The PDK used here is IHP SG13G2 with a modified .lib file: the timing, capacitance and power values were changed, while the .lef, .gds and wire RC files are unchanged. All results below are for the modified .lib, and differ from what the original PDK gives.

`src/rtl/tt_sweep_if.sv`:
```
// tt_sweep_if: control/status bundle between a sweep requester and tt_sweep.
//
// Handshake: `start` is a level request that is honoured only on an edge where
// the sweeper is idle (busy == 0). There is no backpressure. `busy` is high
// from the accepting edge until the sweep ends. `done` is a single-cycle pulse
// that marks a completed sweep. `tt`, `ones` and `match` are status registers.
// `match` is valid from `done` and is held until the next accepted start.
interface tt_sweep_if;
    logic         start;
    logic         abort;
    logic [127:0] expected;
    logic         busy;
    logic         done;
    logic [127:0] tt;
    logic         match;
    logic [7:0]   ones;

    modport master (
        output start, abort, expected,
        input  busy, done, tt, match, ones
    );

    modport slave (
        input  start, abort, expected,
        output busy, done, tt, match, ones
    );
endinterface

```
`src/rtl/tt_sweep.sv`:
```
// tt_sweep: drives all 128 minterms of a 7-input combinational function,
// captures its response into a truth table and compares the table with an
// expected one.
// Optional feature macro: TT_SWEEP_POPCOUNT_EN. When it is defined, the
// running count of 1 bits is built. When it is not defined, `ones` is tied
// to 0.
// SETTLE (1..15) is the number of cycles each minterm is held before its
// response is sampled.
module tt_sweep #(
    parameter int unsigned SETTLE = 1
) (
    input  logic        clk,
    input  logic        rst_n,
    tt_sweep_if.slave   bus,
    input  logic        f_in,
    output logic        x0,
    output logic        x1,
    output logic        x2,
    output logic        x3,
    output logic        x4,
    output logic        x5,
    output logic        x6,
    output logic [1:0]  dbg_state
);

    typedef enum logic [1:0] {
        IDLE  = 2'd0,
        SWEEP = 2'd1,
        CHECK = 2'd2
    } state_t;

    localparam logic [3:0] SETTLE_LAST = 4'(SETTLE - 1);

    state_t       state_q, state_d;
    logic [6:0]   idx_q;
    logic [3:0]   cnt_q;
    logic [127:0] tt_q;
    logic         match_q;
    logic         done_q;
    logic         sample;
    logic [6:0]   drive;

    // The response is sampled on the last settle cycle of each minterm.
    assign sample = (state_q == SWEEP) && (cnt_q == SETTLE_LAST);

    // Next-state logic. abort wins over sweep progress, and it is ignored in IDLE.
    always_comb begin
        state_d = state_q;
        case (state_q)
            IDLE:    if (bus.start) state_d = SWEEP;
            SWEEP: begin
                if (bus.abort)                        state_d = IDLE;
                else if (sample && idx_q == 7'd127)   state_d = CHECK;
            end
            CHECK:   state_d = IDLE;
            default: state_d = IDLE;
        endcase
    end

    // State register.
    always_ff @(posedge clk or negedge rst_n) begin
        if (!rst_n) state_q <= IDLE;
        else        state_q <= state_d;
    end

    // Minterm index, settle counter, truth table, match flag and done pulse.
    always_ff @(posedge clk or negedge rst_n) begin
        if (!rst_n) begin
            idx_q   <= '0;
            cnt_q   <= '0;
            tt_q    <= '0;
            match_q <= 1'b0;
            done_q  <= 1'b0;
        end else begin
            done_q <= 1'b0;
            case (state_q)
                IDLE: begin
                    if (bus.start) begin
                        tt_q    <= '0;
                        match_q <= 1'b0;
                        idx_q   <= '0;
                        cnt_q   <= '0;
                    end
                end
                SWEEP: begin
                    if (bus.abort) begin
                        // Partial tt is kept so that the failing point can be inspected.
                        match_q <= 1'b0;
                        idx_q   <= '0;
                        cnt_q   <= '0;
                    end else if (sample) begin
                        tt_q[idx_q] <= f_in;
                        cnt_q       <= '0;
                        if (idx_q != 7'd127) idx_q <= idx_q + 7'd1;
                    end else begin
                        cnt_q <= cnt_q + 4'd1;
                    end
                end
                CHECK: begin
                    // expected is looked at only here, so it may change during SWEEP.
                    if (bus.abort) begin
                        match_q <= 1'b0;
                    end else begin
                        match_q <= (tt_q == bus.expected);
                        done_q  <= 1'b1;
                    end
                    idx_q <= '0;
                    cnt_q <= '0;
                end
                default: begin
                    idx_q <= '0;
                    cnt_q <= '0;
                end
            endcase
        end
    end

`ifdef TT_SWEEP_POPCOUNT_EN
    logic [7:0] ones_q;

    // Running count of 1 bits. The maximum of 128 fits in 8 bits, so it cannot wrap.
    always_ff @(posedge clk or negedge rst_n) begin
        if (!rst_n) begin
            ones_q <= '0;
        end else if (state_q == IDLE && bus.start) begin
            ones_q <= '0;
        end else if (sample && !bus.abort) begin
            ones_q <= ones_q + {7'd0, f_in};
        end
    end

    assign bus.ones = ones_q;
`else
    assign bus.ones = 8'd0;
`endif

    // The minterm is driven only while sweeping. At all other times it is parked at 0.
    assign drive = (state_q == SWEEP) ? idx_q : 7'd0;
    assign {x6, x5, x4, x3, x2, x1, x0} = drive;

    assign bus.busy  = (state_q != IDLE);
    assign bus.done  = done_q;
    assign bus.tt    = tt_q;
    assign bus.match = match_q;
    assign dbg_state = state_q;

endmodule

```
`src/flat_wrapper.sv`:
```
// flat-port wrapper written by rule: the top's interface ports become plain ports
module tt_sweep_flat 
#(
    parameter int unsigned SETTLE = 1
)
  (clk, rst_n, f_in, x0, x1, x2, x3, x4, x5, x6, dbg_state, bus_start, bus_abort, bus_expected, bus_busy, bus_done, bus_tt, bus_match, bus_ones);
  tt_sweep_if bus_i ();
  input  logic clk;
  input  logic rst_n;
  input  logic f_in;
  output logic x0;
  output logic x1;
  output logic x2;
  output logic x3;
  output logic x4;
  output logic x5;
  output logic x6;
  output logic [1:0] dbg_state;
  input wire logic [$bits(bus_i.start)-1:0] bus_start;
  input wire logic [$bits(bus_i.abort)-1:0] bus_abort;
  input wire logic [$bits(bus_i.expected)-1:0] bus_expected;
  output wire logic [$bits(bus_i.busy)-1:0] bus_busy;
  output wire logic [$bits(bus_i.done)-1:0] bus_done;
  output wire logic [$bits(bus_i.tt)-1:0] bus_tt;
  output wire logic [$bits(bus_i.match)-1:0] bus_match;
  output wire logic [$bits(bus_i.ones)-1:0] bus_ones;
  assign bus_i.start = bus_start;
  assign bus_i.abort = bus_abort;
  assign bus_i.expected = bus_expected;
  assign bus_busy = bus_i.busy;
  assign bus_done = bus_i.done;
  assign bus_tt = bus_i.tt;
  assign bus_match = bus_i.match;
  assign bus_ones = bus_i.ones;
  tt_sweep #(.SETTLE(SETTLE)) u_core (.clk(clk), .rst_n(rst_n), .bus(bus_i), .f_in(f_in), .x0(x0), .x1(x1), .x2(x2), .x3(x3), .x4(x4), .x5(x5), .x6(x6), .dbg_state(dbg_state));
endmodule
```
`config.mk`:
```
export PLATFORM = ihp-sg13g2
export DESIGN_NAME = tt_sweep_flat
export DESIGN_NICKNAME = d
export VERILOG_FILES = /design/src/rtl/tt_sweep_if.sv /design/src/rtl/tt_sweep.sv /design/src/flat_wrapper.sv
export SDC_FILE = /design/constraint.sdc
export NUM_CORES = 1
export LEC_CHECK = 0
export BUFFER_PORTS_ARGS = -buffer_cell sg13g2_buf_4
export CAP_MARGIN = 15
export CORE_UTILIZATION = 48
export CTS_CLUSTER_SIZE = 7
export DETAILED_ROUTE_END_ITERATION = 7
export LIB_FILES = /design/modified/sg13g2_stdcell_typ_1p20V_25C.lib
export MAX_ROUTING_LAYER = Metal4
export PLACE_DENSITY = 0.87
export SYNTH_ARGS = -nofsm -noshare
export SYNTH_HDL_FRONTEND = slang
export SYNTH_SLANG_ARGS = --single-unit
```
`constraint.sdc`:
```
create_clock -name clk -period 1.4 [get_ports clk]
set_input_delay 0.42 -clock clk [delete_from_list [all_inputs] [get_ports clk]]
set_output_delay 0.42 -clock clk [all_outputs]
set_load 0.05 [all_outputs]
```
`ihp-sg13g2_excerpts/config.mk`:
```
# Some lines of ihp-sg13g2/config.mk
# A value set with ?= is a default, which the design's own settings replace.
export DONT_USE_CELLS += \
sg13g2_lgcp_1 \
sg13g2_sighold \
sg13g2_slgcp_1 \
sg13g2_dfrbp_2
export IO_PLACER_V ?= Metal2
export IO_PLACER_H ?= Metal3
export MIN_ROUTING_LAYER    ?= Metal2
export MAX_ROUTING_LAYER    ?= Metal5
```
`ihp-sg13g2_excerpts/tech.lef`:
```
# Some lines of ihp-sg13g2/lef/sg13g2_tech.lef
LAYER Metal2
  TYPE ROUTING ;
  DIRECTION VERTICAL ;
  PITCH 0.48 ;
  WIDTH 0.20 ;
END Metal2
LAYER Metal3
  TYPE ROUTING ;
  DIRECTION HORIZONTAL ;
  PITCH 0.42 ;
  WIDTH 0.20 ;
END Metal3
LAYER Metal4
  TYPE ROUTING ;
  DIRECTION VERTICAL ;
  PITCH 0.48 ;
  WIDTH 0.20 ;
END Metal4
LAYER Metal5
  TYPE ROUTING ;
  DIRECTION HORIZONTAL ;
  PITCH 0.42 ;
  WIDTH 0.20 ;
END Metal5
# Some lines of ihp-sg13g2/lef/sg13g2_stdcell.lef
SITE CoreSite
  CLASS CORE ;
  SIZE 0.48 BY 3.78 ;
END CoreSite
```
`ihp-sg13g2_excerpts/setRC.tcl`:
```
# Some lines of ihp-sg13g2/setRC.tcl
# Resistance in kohm and capacitance in pF, per um of wire. Final timing uses extracted values instead.
set_layer_rc -layer Metal2 -resistance 2.53519E-03 -capacitance 1.69121E-04
set_layer_rc -layer Metal3 -resistance 1.54329E-03 -capacitance 1.82832E-04
set_layer_rc -layer Metal4 -resistance 6.31424E-04 -capacitance 1.66454E-04
set_layer_rc -layer Metal5 -resistance 6.84051E-04 -capacitance 8.57431E-05
set_wire_rc -signal -resistance 2.07259E-03 -capacitance 1.73072E-04
set_wire_rc -clock -resistance 2.48603E-03 -capacitance 1.44812E-04
```
`ihp-sg13g2_excerpts/modified/cells.lib`:
```
/* modified .lib: these are not the original PDK's values */
/* Excerpt of the modified library that the flow read. It holds, for a selection of cell families,
   the type with the most total area after synthesis. It also covers part of the worst setup path
   after layout. Delay tables are given for some arcs of that path, cut to the rows and columns near
   its slews and loads. Further tables are examples, with their first few index points only.
   Everything else is left out. */
/* /design/modified/sg13g2_stdcell_typ_1p20V_25C.lib (modified) */
library (sg13g2_stdcell_typ_1p20V_25C) {
  delay_model : table_lookup;
  capacitive_load_unit (1,pf);
  leakage_power_unit : "1pW";
  time_unit : "1ns";
  voltage_unit : "1V";
  nom_voltage : 1.2;
  power_lut_template (POWER_7x7ds1) {
    variable_1 : input_transition_time;
    variable_2 : total_output_net_capacitance;
  }
  lu_table_template (TIMING_DELAY_7x7ds1) {
    variable_1 : input_net_transition;
    variable_2 : total_output_net_capacitance;
  }
  power_lut_template (passive_POWER_7x1ds1) {
    variable_1 : input_transition_time;
  }
  cell (sg13g2_a21oi_1) {
    area : 9.072;
    cell_leakage_power : 147.675;
    pin (Y) {
      direction : "output";
      function : "!((A1*A2)+B1)";
      timing () {
        related_pin : "A1";
        timing_sense : negative_unate;
        timing_type : combinational;
        cell_rise (TIMING_DELAY_7x7ds1) {
          index_1 ("0.0186, 0.0966");
          index_2 ("0.001, 0.0234");
          values ( \
            "0.0647361, 0.24661", \
            "0.100254, 0.291404" \
          );
        }
      }
      internal_power () {
        related_pin : "B1";
        rise_power (POWER_7x7ds1) {
          index_1 ("0.0186, 0.0966, 0.174");
          index_2 ("0.001, 0.0234, 0.039");
          values ( \
            "0.00180792, 0.00216864, 0.00213536", \
            "0.00176, 0.00196801, 0.00200673", \
            "0.00188415, 0.00190629, 0.00195426" \
          );
        }
      }
    }
    pin (A1) {
      direction : "input";
      capacitance : 0.00289336;
      rise_capacitance : 0.00286648;
      fall_capacitance : 0.00292024;
    }
    pin (A2) {
      direction : "input";
      capacitance : 0.00292751;
      rise_capacitance : 0.00297199;
      fall_capacitance : 0.00288303;
    }
    pin (B1) {
      direction : "input";
      capacitance : 0.00276316;
      rise_capacitance : 0.00283085;
      fall_capacitance : 0.00269548;
    }
  }
  cell (sg13g2_and2_1) {
    area : 9.072;
    cell_leakage_power : 114.216;
    pin (X) {
      direction : "output";
      function : "(A*B)";
      timing () {
        related_pin : "A";
        timing_sense : positive_unate;
        timing_type : combinational;
        cell_rise (TIMING_DELAY_7x7ds1) {
          index_1 ("0.0186, 0.0966, 0.174");
          index_2 ("0.001, 0.0234, 0.039");
          values ( \
            "0.0682864, 0.139134, 0.184149", \
            "0.101442, 0.173292, 0.218228", \
            "0.123199, 0.195901, 0.241069" \
          );
        }
      }
    }
    pin (A) {
      direction : "input";
      capacitance : 0.00261884;
      rise_capacitance : 0.0026207;
      fall_capacitance : 0.00261696;
    }
    pin (B) {
      direction : "input";
      capacitance : 0.0026122;
      rise_capacitance : 0.00266718;
      fall_capacitance : 0.00255722;
    }
  }
  cell (sg13g2_buf_1) {
    area : 7.2576;
    cell_leakage_power : 105.904;
    pin (X) {
      direction : "output";
      function : "A";
    }
    pin (A) {
      direction : "input";
      capacitance : 0.00251236;
      rise_capacitance : 0.00254493;
      fall_capacitance : 0.0024798;
    }
  }
  cell (sg13g2_buf_2) {
    area : 9.072;
    pin (X) {
      direction : "output";
      function : "A";
      timing () {
        related_pin : "A";
        timing_sense : positive_unate;
        timing_type : combinational;
        cell_fall (TIMING_DELAY_7x7ds1) {
          index_1 ("0.0966, 0.174, 0.3294");
          index_2 ("0.001, 0.0468");
          values ( \
            "0.115821, 0.190577", \
            "0.144207, 0.221229", \
            "0.184252, 0.266937" \
          );
        }
      }
    }
    pin (A) {
      direction : "input";
      capacitance : 0.00290738;
      rise_capacitance : 0.00295593;
      fall_capacitance : 0.00285883;
    }
  }
  cell (sg13g2_buf_8) {
    area : 23.5872;
    pin (X) {
      direction : "output";
      function : "A";
      timing () {
        related_pin : "A";
        timing_sense : positive_unate;
        timing_type : combinational;
        cell_rise (TIMING_DELAY_7x7ds1) {
          index_1 ("0.0186, 0.0966");
          index_2 ("0.001, 0.1872");
          values ( \
            "0.0664858, 0.153166", \
            "0.111477, 0.199557" \
          );
        }
      }
    }
    pin (A) {
      direction : "input";
      capacitance : 0.00950802;
      rise_capacitance : 0.00966682;
      fall_capacitance : 0.00934922;
    }
  }
  cell (sg13g2_dfrbpq_1) {
    area : 48.9888;
    cell_leakage_power : 336.941;
    pin (Q) {
      direction : "output";
      function : "IQ";
    }
    pin (CLK) {
      direction : "input";
      capacitance : 0.00329592;
      rise_capacitance : 0.00353353;
      fall_capacitance : 0.00301871;
      internal_power () {
        rise_power (passive_POWER_7x1ds1) {
          index_1 ("0.0186, 0.0966");
          values ( \
            "0.0128143, 0.0123662" \
          );
        }
      }
    }
    pin (D) {
      direction : "input";
      capacitance : 0.00168935;
      rise_capacitance : 0.00167734;
      fall_capacitance : 0.00170137;
    }
    pin (RESET_B) {
      direction : "input";
      capacitance : 0.00605313;
      rise_capacitance : 0.00606494;
      fall_capacitance : 0.00604327;
    }
    ff (IQ,IQN) {
      clear : "RESET_B'";
      clocked_on : "CLK";
      next_state : "D";
    }
  }
  cell (sg13g2_dfrbpq_2) {
    area : 50.8032;
    pin (Q) {
      direction : "output";
      function : "IQ";
      timing () {
        related_pin : "CLK";
        timing_sense : non_unate;
        timing_type : rising_edge;
        cell_fall (TIMING_DELAY_7x7ds1) {
          index_1 ("0.0186, 0.0966");
          index_2 ("0.001, 0.0468, 0.078");
          values ( \
            "0.136773, 0.187919, 0.216667", \
            "0.167586, 0.218673, 0.247452" \
          );
        }
      }
    }
    pin (CLK) {
      direction : "input";
      capacitance : 0.00330708;
      rise_capacitance : 0.00354509;
      fall_capacitance : 0.00302939;
    }
    pin (D) {
      direction : "input";
      capacitance : 0.0016937;
      rise_capacitance : 0.00168186;
      fall_capacitance : 0.00170556;
    }
    pin (RESET_B) {
      direction : "input";
      capacitance : 0.00610556;
      rise_capacitance : 0.00611789;
      fall_capacitance : 0.00609529;
    }
    ff (IQ,IQN) {
      clear : "RESET_B'";
      clocked_on : "CLK";
      next_state : "D";
    }
  }
  cell (sg13g2_inv_1) {
    area : 5.4432;
    cell_leakage_power : 39.062;
    pin (Y) {
      direction : "output";
      function : "!(A)";
      timing () {
        related_pin : "A";
        timing_sense : negative_unate;
        timing_type : combinational;
        cell_rise (TIMING_DELAY_7x7ds1) {
          index_1 ("0.0186, 0.0966, 0.174");
          index_2 ("0.001, 0.0234, 0.039");
          values ( \
            "0.0185082, 0.0764072, 0.115323", \
            "0.0358501, 0.114641, 0.155108", \
            "0.0445134, 0.144927, 0.190113" \
          );
        }
      }
    }
    pin (A) {
      direction : "input";
      capacitance : 0.00309685;
      rise_capacitance : 0.00315274;
      fall_capacitance : 0.00304097;
    }
  }
  cell (sg13g2_nand2b_1) {
    area : 9.072;
    pin (Y) {
      direction : "output";
      function : "!(!A_N*B)";
      timing () {
        related_pin : "A_N";
        timing_sense : positive_unate;
        timing_type : combinational;
        cell_fall (TIMING_DELAY_7x7ds1) {
          index_1 ("0.0186, 0.0966");
          index_2 ("0.001, 0.0234, 0.039");
          values ( \
            "0.0833249, 0.211052, 0.296277", \
            "0.126161, 0.254678, 0.340108" \
          );
        }
      }
    }
    pin (A_N) {
      direction : "input";
      capacitance : 0.00201796;
      rise_capacitance : 0.00204489;
      fall_capacitance : 0.00199103;
    }
    pin (B) {
      direction : "input";
      capacitance : 0.00272283;
      rise_capacitance : 0.00282934;
      fall_capacitance : 0.00261634;
    }
  }
  cell (sg13g2_nand4_1) {
    area : 10.8864;
    cell_leakage_power : 114.465;
    pin (Y) {
      direction : "output";
      function : "!(A*B*C*D)";
    }
    pin (A) {
      direction : "input";
      capacitance : 0.00258393;
      rise_capacitance : 0.00261222;
      fall_capacitance : 0.00255562;
    }
    pin (B) {
      direction : "input";
      capacitance : 0.00270931;
      rise_capacitance : 0.00279628;
      fall_capacitance : 0.00262232;
    }
    pin (C) {
      direction : "input";
      capacitance : 0.00272616;
      rise_capacitance : 0.00282458;
      fall_capacitance : 0.00262775;
    }
    pin (D) {
      direction : "input";
      capacitance : 0.00269941;
      rise_capacitance : 0.00280914;
      fall_capacitance : 0.00258968;
    }
  }
  cell (sg13g2_nor2_2) {
    area : 10.8864;
    pin (Y) {
      direction : "output";
      function : "!(A+B)";
      timing () {
        related_pin : "B";
        timing_sense : negative_unate;
        timing_type : combinational;
        cell_rise (TIMING_DELAY_7x7ds1) {
          index_1 ("0.0186, 0.0966, 0.174");
          index_2 ("0.001, 0.0234");
          values ( \
            "0.0236063, 0.0754811", \
            "0.0392045, 0.101264", \
            "0.047231, 0.122826" \
          );
        }
      }
    }
    pin (A) {
      direction : "input";
      capacitance : 0.00516495;
      rise_capacitance : 0.00512426;
      fall_capacitance : 0.00520565;
    }
    pin (B) {
      direction : "input";
      capacitance : 0.00498784;
      rise_capacitance : 0.0051185;
      fall_capacitance : 0.00485718;
    }
  }
  cell (sg13g2_nor2b_1) {
    area : 9.072;
    cell_leakage_power : 78.1548;
    pin (Y) {
      direction : "output";
      function : "!(A+!B_N)";
    }
    pin (A) {
      direction : "input";
      capacitance : 0.0026019;
      rise_capacitance : 0.00266767;
      fall_capacitance : 0.00253613;
    }
    pin (B_N) {
      direction : "input";
      capacitance : 0.00201668;
      rise_capacitance : 0.00204356;
      fall_capacitance : 0.00198981;
    }
  }
  cell (sg13g2_o21ai_1) {
    area : 9.072;
    cell_leakage_power : 113.976;
    pin (Y) {
      direction : "output";
      function : "!((A1+A2)*B1)";
      timing () {
        related_pin : "A1";
        timing_sense : negative_unate;
        timing_type : combinational;
        cell_rise (TIMING_DELAY_7x7ds1) {
          index_1 ("0.0186, 0.0966");
          index_2 ("0.001, 0.0234, 0.039");
          values ( \
            "0.0507995, 0.169957, 0.251548", \
            "0.0724647, 0.194584, 0.276391" \
          );
        }
      }
      internal_power () {
        related_pin : "B1";
        rise_power (POWER_7x7ds1) {
          index_1 ("0.0186, 0.0966, 0.174");
          index_2 ("0.001, 0.0234");
          values ( \
            "0.00208863, 0.002722", \
            "0.00189948, 0.00243091", \
            "0.00208235, 0.00225251" \
          );
        }
      }
    }
    pin (A1) {
      direction : "input";
      capacitance : 0.00374242;
      rise_capacitance : 0.00384524;
      fall_capacitance : 0.0036396;
    }
    pin (A2) {
      direction : "input";
      capacitance : 0.00370807;
      rise_capacitance : 0.00391557;
      fall_capacitance : 0.00350056;
    }
    pin (B1) {
      direction : "input";
      capacitance : 0.00356269;
      rise_capacitance : 0.00366258;
      fall_capacitance : 0.0034628;
    }
  }
  cell (sg13g2_or2_1) {
    area : 9.072;
    cell_leakage_power : 67.788;
    pin (X) {
      direction : "output";
      function : "(A+B)";
      timing () {
        related_pin : "A";
        timing_sense : positive_unate;
        timing_type : combinational;
        cell_rise (TIMING_DELAY_7x7ds1) {
          index_1 ("0.0186, 0.0966, 0.174");
          index_2 ("0.001, 0.0234, 0.039");
          values ( \
            "0.0670764, 0.145586, 0.197271", \
            "0.111301, 0.190433, 0.242182", \
            "0.139821, 0.219988, 0.271688" \
          );
        }
      }
    }
    pin (A) {
      direction : "input";
      capacitance : 0.00283906;
      rise_capacitance : 0.00282819;
      fall_capacitance : 0.00284992;
    }
    pin (B) {
      direction : "input";
      capacitance : 0.00264169;
      rise_capacitance : 0.0027013;
      fall_capacitance : 0.00258206;
    }
  }
  cell (sg13g2_tielo) {
    area : 7.2576;
    cell_leakage_power : 39.3366;
    pin (L_LO) {
      direction : "output";
      function : "0";
    }
  }
  cell (sg13g2_xnor2_1) {
    area : 14.5152;
    cell_leakage_power : 208.401;
    pin (Y) {
      direction : "output";
      function : "!(A^B)";
      timing () {
        related_pin : "A";
        timing_sense : non_unate;
        timing_type : combinational;
        cell_rise (TIMING_DELAY_7x7ds1) {
          index_1 ("0.0186, 0.0966, 0.174");
          index_2 ("0.001, 0.0234");
          values ( \
            "0.0663632, 0.227426", \
            "0.0999641, 0.266671", \
            "0.120838, 0.300568" \
          );
        }
      }
    }
    pin (A) {
      direction : "input";
      capacitance : 0.00500339;
      rise_capacitance : 0.00503293;
      fall_capacitance : 0.00497385;
    }
    pin (B) {
      direction : "input";
      capacitance : 0.0045286;
      rise_capacitance : 0.00454755;
      fall_capacitance : 0.00450964;
    }
  }
}
```
The following results are with the modified .lib, not the original.
# ---- The excerpt's cells in the synthesized netlist
# cell n total_area_um2
set synth_cell_usage {}
lappend synth_cell_usage {dfrbpq_1 143 7005.4}
lappend synth_cell_usage {o21ai_1 276 2503.9}
lappend synth_cell_usage {a21oi_1 137 1242.9}
lappend synth_cell_usage {xnor2_1 44 638.7}
lappend synth_cell_usage {nor2b_1 48 435.5}
lappend synth_cell_usage {buf_1 59 428.2}
lappend synth_cell_usage {nand4_1 24 261.3}
lappend synth_cell_usage {buf_8 10 235.9}
lappend synth_cell_usage {buf_2 24 217.7}
lappend synth_cell_usage {inv_1 36 196.0}
lappend synth_cell_usage {nand2b_1 19 172.4}
lappend synth_cell_usage {and2_1 10 90.7}
lappend synth_cell_usage {or2_1 3 27.2}
lappend synth_cell_usage {nor2_2 1 10.9}
lappend synth_cell_usage {tielo 1 7.3}
lappend synth_cell_usage {{other types (14)} 178 1935.4}
lappend synth_cell_usage {total 1013 15409.1}

# ---- Slew, load and delay along the final worst setup path
# Loads are pin plus wire capacitance. Wire resistance can move a delay away from a plain table lookup.
dict set report layout_launch {
  path_type {register to output}
  launch_clk_at_ns 0.4759
}
# cell pins edges input_wire_delay_ns input_slew_ns fanout output_load_pF arc_delay_ns out_arrival_ns
set layout_path_arcs {}
lappend layout_path_arcs {dfrbpq_2 CLK->Q rise->fall 0.0000 0.0311 3 0.0125 0.1545 0.6304}
lappend layout_path_arcs {nand2b_1 A_N->Y fall->fall 0.0002 0.0266 2 0.0113 0.1465 0.7771}
lappend layout_path_arcs {buf_2 A->X fall->fall 0.0002 0.1050 4 0.0310 0.1678 0.9451}
lappend layout_path_arcs {nor2_2 B->Y fall->rise 0.0003 0.0723 1 0.0143 0.0692 1.0147}
lappend layout_path_arcs {buf_8 A->X rise->rise 0.0003 0.0624 1 0.0568 0.1174 1.1324}
dict set report layout_path_end {
  arrival_time_ns 1.1335
  required_time_ns 0.9800
  setup_slack_ns -0.1535
}

The following results are with the modified .lib, not the original.
==> results.cfg <==
[routing]
wl_metal4_microns = 8239
drt_first_iter_violations = 1442
dr_wl_metal3_microns = 26700
wl_microns = 59230
wl_metal2_microns = 24290
drt_pre_antenna_iters = 6
vias = 10718
highest_layer = Metal4
ant_nets = 0
drc = 0
wire_per_inst_microns = 40.37
vias_per_cell = 7.306

[die]
initial_core_util = 0.4858
rows = 47
io_pins = 281
die_y_microns = 214.2
dieArea_sq_mm = 0.04587
die-width_microns = 214.2
n_tap_cell = 0
fp.coreArea_sq_mm = 0.03172

[layout]
drive_above_1_share = 0.3177
n_fill_cell = 1239
final_area_sq_mm = 0.02291
postLayoutCoreUtil = 0.7221
finalNetCount = 1587
final_common_cell = o21ai_1
area_growth_pct = 48.65
diodes = 0
layout_common_cells = o21ai_1 (276), buf_4 (264), dfrbpq_1 (141), a21oi_1 (132), buf_1 (108)

[clock_tree]
clockBufferDepth = 3
htree_levels = 5
cts_tree = done
ctsHoldBuffers = 0
cts_made_buffers = 49
root_buffer = buf_8
cts_sinks = 143
clock_latency_ns = 0.48
path_clk_slew_ns = 0.03

[timing]
tightestPinTransition_ns = 0.4596
maxSlewViolCount = 0
period_share = 1.110
period_minus_slack_ns = 1.554
fin_ws_ns = -0.1535
final.setup_skew_ns = 0.007539
rsz0062_at_grt = yes
finalSetupViolations = 67
drv_fanout = 1
hold_viol = 0
fmax_ghz = 0.6437
max_slew_margin = 0.8167

[worst_hold_path]
hold_class = primary input to async pin

[synth]
synth_mux_area_frac = 0
yosysSeqAreaShare = 0.4546
synth.avg_cell_area_sq_um = 15.21
synth_comb_area_leader = compound AO/OA/AOI/OAI gates
synthSimpleGateAreaFrac = 0.1262
synthXorXnorAreaFrac = 0.08195
synth-seq-cells = 143
syn_inst = 1013
synth-compound-area-share = 0.2555
yosysWarnings = 1
yosysUniqueCellTypes = 29
synth.cell_area_sq_mm = 0.01541

[placement]
placed_area_sq_mm = 0.02065
io_buffers = 272
dp_hpwl_microns = 43810
gp_congestion = 0.7333

[run_status]
violations = max-fanout violations, negative setup slack
status = complete, but fails checks

[worst_setup_path]
r2r_cells = 5
r2r-start = u_core.bus.tt[61]
endpoint_kind = output port
cp.required_ns = 0.98
path_buf_inv = 2
rr_endpoint = u_core.bus.match
crit_type = flip-flop to output port
crit_fanout = 4
startpoint_type = flip-flop
crit_slowest_cell = buf_2
cp.arrival_ns = 1.13
path_cells = nand2b_1 -> buf_2 -> nor2_2 -> buf_8
cp_top_family = buffers and inverters
reg2reg_slack_ns = -0.15
cp_slowest_stage_delay_ns = 0.17

[global_routing]
grt_pass1_vias = 9624
grt_usage = 0.2162
grt-ovfl-total = 0
antenna_found_initial = 0
grt_pass1_wl_microns = 78400
grt_start_max_net_pins = 17

[job]
max-cap-violations = 0

[pwr]
powerDensity_mw_per_mm2 = 559.2
vdd_drop_max_mv = 11.02
p_leak_nw = 645.0
## cells in the mapped netlist
master      n  area share
buf_4      12       0.011
nand3_1     6      0.0035
nor4_2      1      0.0014
or2_1       3      0.0018
nand4_1    24       0.017
nor2_2      1     0.00071
nand2b_1   19       0.011
a21o_1      1     0.00082
a22oi_1    15       0.011
and2_1     10      0.0059
a21oi_1   137       0.081
nor2_1     31       0.015
nor4_1     27       0.019
tielo       1     0.00047
nor2b_1    48       0.028
a21oi_2     1     0.00094
nor3_1      9      0.0053
xnor2_1    44       0.041
nand2_1    22       0.010
xor2_1     43       0.041
or3_1       1     0.00082
nand2_2     8      0.0057
inv_1      36       0.013
o21ai_1   276        0.16
and2_2      1     0.00071
buf_8      10       0.015
dfrbpq_1  143        0.45
buf_1      59       0.028
buf_2      24       0.014
## through the flow
stage	power [mW]	instances	setup TNS (ns)	hold WS, ns	setup WS (ns)
5_1_grt	13.02	1467	-9.601	0.1785	-0.2287
6_report	12.81	1467	-3.028	0.2081	-0.1535
4_1_cts	12.50	1463	-0.8372	0.1970	-0.1274
2_1_floorplan	7.359	1020	0	0.2346	0.009937
3_5_place_dp	8.138	1398	-21.73	0.2187	-0.5119
3_3_place_gp	8.107	1397	-18.12	0.2163	-0.5321
## final cells by class
type	instances	area, sq um	area share
sequential	143	7009	0.3060
inverter	36	196.0	0.008554
clock inverter	15	81.65	0.003564
tie	8	58.06	0.002535
multi-input combinational	728	7250	0.3165
clock buffer	49	1504	0.06566
timing repair buffer	488	6808	0.2972
## timing repair
| item | CTS | global route |
|---|---|---|
| gates resized for setup | 28 | 58 |
| setup buffers | 6 | 7 |
| pin swaps | 9 | 13 |
| endpoints found under the setup margin | 16 | 135 |
## logic make-up (layout without fill, tap and decap cells)
family | count (synthesis) | after routing
XOR/XNOR | 87 | 87
AND/OR/NAND/NOR | 211 | 211
AO/OA/AOI/OAI | 430 | 430
flip-flops | 143 | 143
buffers and inverters | 141 | 588
other | 1 | 8
## registers in the layout, summed over array words and instances (netlist names)
register	flops
u_core.bus.match	1
u_core.bus.done	1
u_core.dbg_state	2
u_core.bus.tt	128
u_core.idx_q	7
u_core.cnt_q	4
## report_power, final
| part | total, mW | internal, mW | switching (mW) |
|---|---|---|---|
| logic | 1.82 | 0.691 | 1.13 |
| clock network | 4.45 | 2.72 | 1.73 |
| registers | 6.54 | 6.48 | 0.0545 |
| total | 12.8 | 9.90 | 2.91 |
## per-layer routing
metal	global-route usage	up-vias
Metal1	-	4534
Metal2	0.3668	5022
Metal3	0.2501	1162
Metal4	0.02232	0
Metal5	-	-
## how the worst max path moves through the flow
stage / from / end / slack [ns] / cells after the start
after global placement: bus_expected[7] / u_core.bus.match / -0.53 / 7
final: u_core.dbg_state[1] / x2 / -0.15 / 4
after CTS: u_core.dbg_state[0] / x0 / -0.13 / 4
after global routing: u_core.dbg_state[1] / x1 / -0.23 / 4
after detailed placement: bus_expected[7] / u_core.bus.match / -0.51 / 7
after floorplan: u_core.dbg_state[1] / x1 / 0.01 / 6
Power figures use the tool's default switching activity.
